--- config.mk ---
export PLATFORM = ihp-sg13g2
export DESIGN_NAME = decrement_sequencer
export DESIGN_NICKNAME = d
export VERILOG_FILES = /design/src/rtl/decrement_sequencer.sv
export SDC_FILE = /design/constraint.sdc
export NUM_CORES = 1
export LEC_CHECK = 0
export ABC_AREA = 1
export BUFFER_PORTS_ARGS = -buffer_cell sg13g2_buf_2
export CAP_MARGIN = 10
export CORE_AREA = 24 24 87 90
export DETAILED_ROUTE_END_ITERATION = 16
export DIE_AREA = 0 0 111 114
export SLEW_MARGIN = 15
export SYNTH_ARGS = -nofsm -noshare
export SYNTH_HDL_FRONTEND = slang
export SYNTH_SLANG_ARGS = --single-unit
--- constraint.sdc ---
create_clock -name clk -period 2.6 [get_ports clk]
set_input_delay 0.39 -clock clk [delete_from_list [all_inputs] [get_ports clk]]
set_output_delay 0.39 -clock clk [all_outputs]
set_load 0.05 [all_outputs]
--- src/rtl/decrement_sequencer.sv ---
// Loadable down-counter with prescaler, pause, abort and optional auto-reload.
// Three-state control: IDLE accepts a start, RUN counts down, DONE pulses once.
module decrement_sequencer #(
    parameter int unsigned PRESCALE = 1
) (
    input  logic       clk,
    input  logic       rst,
    input  logic       start_valid,
    input  logic [3:0] start_value,
    output logic       start_ready,
    input  logic       pause,
    input  logic       abort,
    input  logic       auto_reload,
    output logic [3:0] count,
    output logic       busy,
    output logic       done
);

    typedef enum logic [1:0] {
        IDLE,
        RUN,
        DONE
    } seqState_t;

    localparam logic [3:0] PRESC_MAX = 4'(PRESCALE - 1);

    seqState_t  state, stateNext;
    logic [3:0] countReg, countNext;
    logic [3:0] presc, prescNext;
    logic [3:0] reloadReg, reloadNext;

    always_ff @(posedge clk) begin
        if (rst) begin
            state     <= IDLE;
            countReg  <= '0;
            presc     <= '0;
            reloadReg <= '0;
        end else begin
            state     <= stateNext;
            countReg  <= countNext;
            presc     <= prescNext;
            reloadReg <= reloadNext;
        end
    end

    always_comb begin
        stateNext  = state;
        countNext  = countReg;
        prescNext  = presc;
        reloadNext = reloadReg;
        case (state)
            IDLE: begin
                if (start_valid) begin
                    countNext  = start_value;
                    reloadNext = start_value;
                    prescNext  = '0;
                    stateNext  = (start_value != 4'd0) ? RUN : DONE;
                end
            end
            RUN: begin
                // abort outranks pause and terminal count
                if (abort) begin
                    stateNext = IDLE;
                    countNext = '0;
                    prescNext = '0;
                end else if (!pause) begin
                    if (presc == PRESC_MAX) begin
                        prescNext = '0;
                        countNext = countReg + 4'b1111;
                        if (countReg == 4'd1) begin
                            stateNext = DONE;
                        end
                    end else begin
                        prescNext = presc + 4'd1;
                    end
                end
            end
            DONE: begin
                if (abort) begin
                    stateNext = IDLE;
                    countNext = '0;
                    prescNext = '0;
                end else if (auto_reload && (reloadReg != 4'd0)) begin
                    stateNext = RUN;
                    countNext = reloadReg;
                    prescNext = '0;
                end else begin
                    stateNext = IDLE;
                    countNext = '0;
                end
            end
            default: begin
                stateNext = IDLE;
                countNext = '0;
                prescNext = '0;
            end
        endcase
    end

    assign start_ready = (state == IDLE);
    assign busy        = (state != IDLE);
    assign done        = (state == DONE);
    assign count       = countReg;

endmodule
==> run_results.csv <==
group,metric,value,unit
outcome,status,"finished clean",
sta,fin_skew,0.00298,ns
place,place.port_buffers,16,
route,drtPass1Iterations,3,
route,remaining_drc_errors,0,
floorplanning,die_h,114,um
place,dp_hpwl,2500,um
pwr,ir_drop,2.14,mV
pwr,p_per_area,262,nW/um2
route,detail-route-antenna-nets,0,
critical_path,crit_fanout,8,
route,wl_per_cell,18.2,um
floorplanning,core,3800,um2
logic_synthesis,ys_types,21,
sta,fin_ws,1.43,ns
logic_synthesis,synth_most_common_cell,"nor2_1",
clock_network,cts_resized,0,
logic_synthesis,synth-seq-area-share,40.9,%
logic_synthesis,netlist.top_cell.by_area,"dfrbpq_1",
logic_synthesis,synth.ff_latch_count,14,
clock_network,htree_levels,1,
critical_path,path_class,"reg2reg",
sta,drv_fanout,0,
sta,worst_slew_pin_slew,0.227,ns
global_routing,grt_pass1_wl,5080,um
sta,finalSetupTns,0,ns
critical_path,critPathLaunchType,"flip-flop",
place,place_ws,1.33,ns
flow_run,drv_cap,0,
route,wl_metal4,28,um
route,dr_wl_metal3,1460,um
cells_and_area,diodes,0,
sta,slew_violations,0,
global_routing,grt_pass1_vias,871,
clock_network,cts_made_buffers,3,
clock_network,clk_path_buf_depth,2,
global_routing,grt_usage,3.58,%
cells_and_area,syn2layout_area_growth,16.7,%
route,via_count,846,
logic_synthesis,ys.warnings.count,1,
sta,finalCriticalPeriod,1.17,ns
global_routing,grt_max_degree,9,
route,drtIter0Drc,27,
clock_network,clock_latency,0.18,ns
route,via_per_inst,5.07,
clock_network,cts_tree,"done",
global_routing,grt-ovfl-total,0,
logic_synthesis,yosys.area.top_type_share,40.9,%
sta,setup_viol,0,
floorplanning,die_area,12700,um2
min_path,hold_class,"reg2reg",
global_routing,antenna_found_initial,0,
sta,slew_headroom,90.9,%
cells_and_area,drive_gt1_share,18.6,%
logic_synthesis,synthCells,133,
floorplanning,die_x,111,um
sta,rsz0062_at_grt,"no",
sta,finalCritPeriodShare,45.0,%
clock_network,cts_setup_buffers,0,
logic_synthesis,synth_ff_type,"dfrbpq_1",
route,wirelength,3050,um
sta,hold_viol,0,
clock_network,clkSinkCount,14,
floorplanning,start_util,44.1,%
critical_path,ff2ff_setup_slack,1.43,ns
floorplanning,tap-cell-count,0,
place,gp_congestion,0.501,
clock_network,cts_hold_buf,0,
cells_and_area,layout.nets,179,
logic_synthesis,synth_common_cells,"29 x nor2_1, 26 x nand2_1, 14 x dfrbpq_1, 14 x inv_1, 11 x a21oi_1",
critical_path,cp.arrival,1.24,ns
pwr,p_leak,118,nW
critical_path,end_kind,"flip-flop",
logic_synthesis,synth.avg_cell_area,12.6,um2
floorplanning,std_cell_rows,16,
route,wl_metal2,1560,um
clock_network,path_clk_slew,0.08,ns
critical_path,crit_required,2.67,ns
sta,max_freq,855,MHz
floorplanning,io_pins,17,
logic_synthesis,synth.area.top_cells,"dfrbpq_1 41%, nor2_1 13%, nand2_1 11%",
clock_network,cts_root_buffer,"buf_2",
logic_synthesis,syn_area,1680,um2
==> per-stage QoR <==
| step | utilization, % | instances | hold slack [ns] | power [mW] | area (um2) |
|---|---|---|---|---|---|
| finish | 51.4 | 167 | 0.323 | 0.513 | 1960 |
| global route | 51.4 | 167 | 0.326 | 0.540 | 1960 |
| CTS | 51.4 | 167 | 0.328 | 0.518 | 1960 |
| detailed placement | 50.7 | 164 | 0.304 | 0.453 | 1930 |
| global placement | 50.7 | 164 | 0.296 | 0.451 | 1930 |
| floorplan | - | 146 | 0.275 | 0.417 | 1770 |
==> per-layer routing <==
metal / global-route usage (%) / part of all wire (%)
Metal4: 0 / 0.92
Metal5: 0 / 0
Metal3: 6.14 / 48
Metal2: 8.48 / 51
==> registers in the layout, indices dropped and copies added, names as in the netlist <==
name / flops
reloadReg: 4
state: 2
count: 4
presc: 4
==> cells in the final DEF, fill, tap and decap left out, types with 3 or more instances in the layout <==
cell | synthesis | routed
nor2_1 | 29 | 29
nand2_1 | 26 | 26
buf_2 | 1 | 19
inv_1 | 14 | 14
dfrbpq_1 | 14 | 14
tiehi | 1 | 14
a21oi_1 | 11 | 11
o21ai_1 | 9 | 9
nand3_1 | 5 | 5
nor2_2 | 4 | 4
nor3_2 | 3 | 3
nand2b_1 | 3 | 3
a22oi_1 | 3 | 3
buf_1 | 0 | 3
==> critical path, stage by stage (launching register included) <==
cell      delay [ns]
dfrbpq_1        0.26
nor2_2          0.06
buf_1           0.14
nand2b_2        0.06
nand2_2         0.09
nor2_2          0.07
buf_1           0.17
nand2_1         0.08
nor2_1          0.08
nor2_1          0.05
==> path summary, 6_finish.rpt <==
kind / from / to / cells past startpoint
setup / recovery: state[0]$_SDFFE_PP0P_ / count[0]$_SDFFE_PP0P_ / 9
hold / removal: reloadReg[2]$_SDFFE_PP0P_ / reloadReg[2]$_SDFFE_PP0P_ / 2
setup reg to reg: state[0]$_SDFFE_PP0P_ / count[0]$_SDFFE_PP0P_ / 9
hold reg to reg: reloadReg[2]$_SDFFE_PP0P_ / reloadReg[2]$_SDFFE_PP0P_ / 2
==> where the power goes <==
group	internal, mW	switching [mW]
Combinational	0.0397	0.0784
Sequential	0.313	0.0146
Clock	0.0233	0.0431
==> kinds of logic after synthesis <==
logic type / count (synthesis) / share of synthesized area (%)
xor gates and xnor gates: 1 / 0.866
DFF: 14 / 40.9
AOI/OAI and AO/OA: 24 / 13.6
other: 1 / 0.433
buffers and inverters: 15 / 5.09
and+or+nand+nor: 78 / 39.1
==> cell type report <==
class	instances	area, um2
Clock buffer	3	27.2
Sequential cell	14	686
Inverter	14	76.2
Fill cell	252	1850
Tie cell	14	102
Timing Repair Buffer	19	167
Multi-Input combinational cell	103	898
Note: power is estimated with default switching activity, not from simulation.
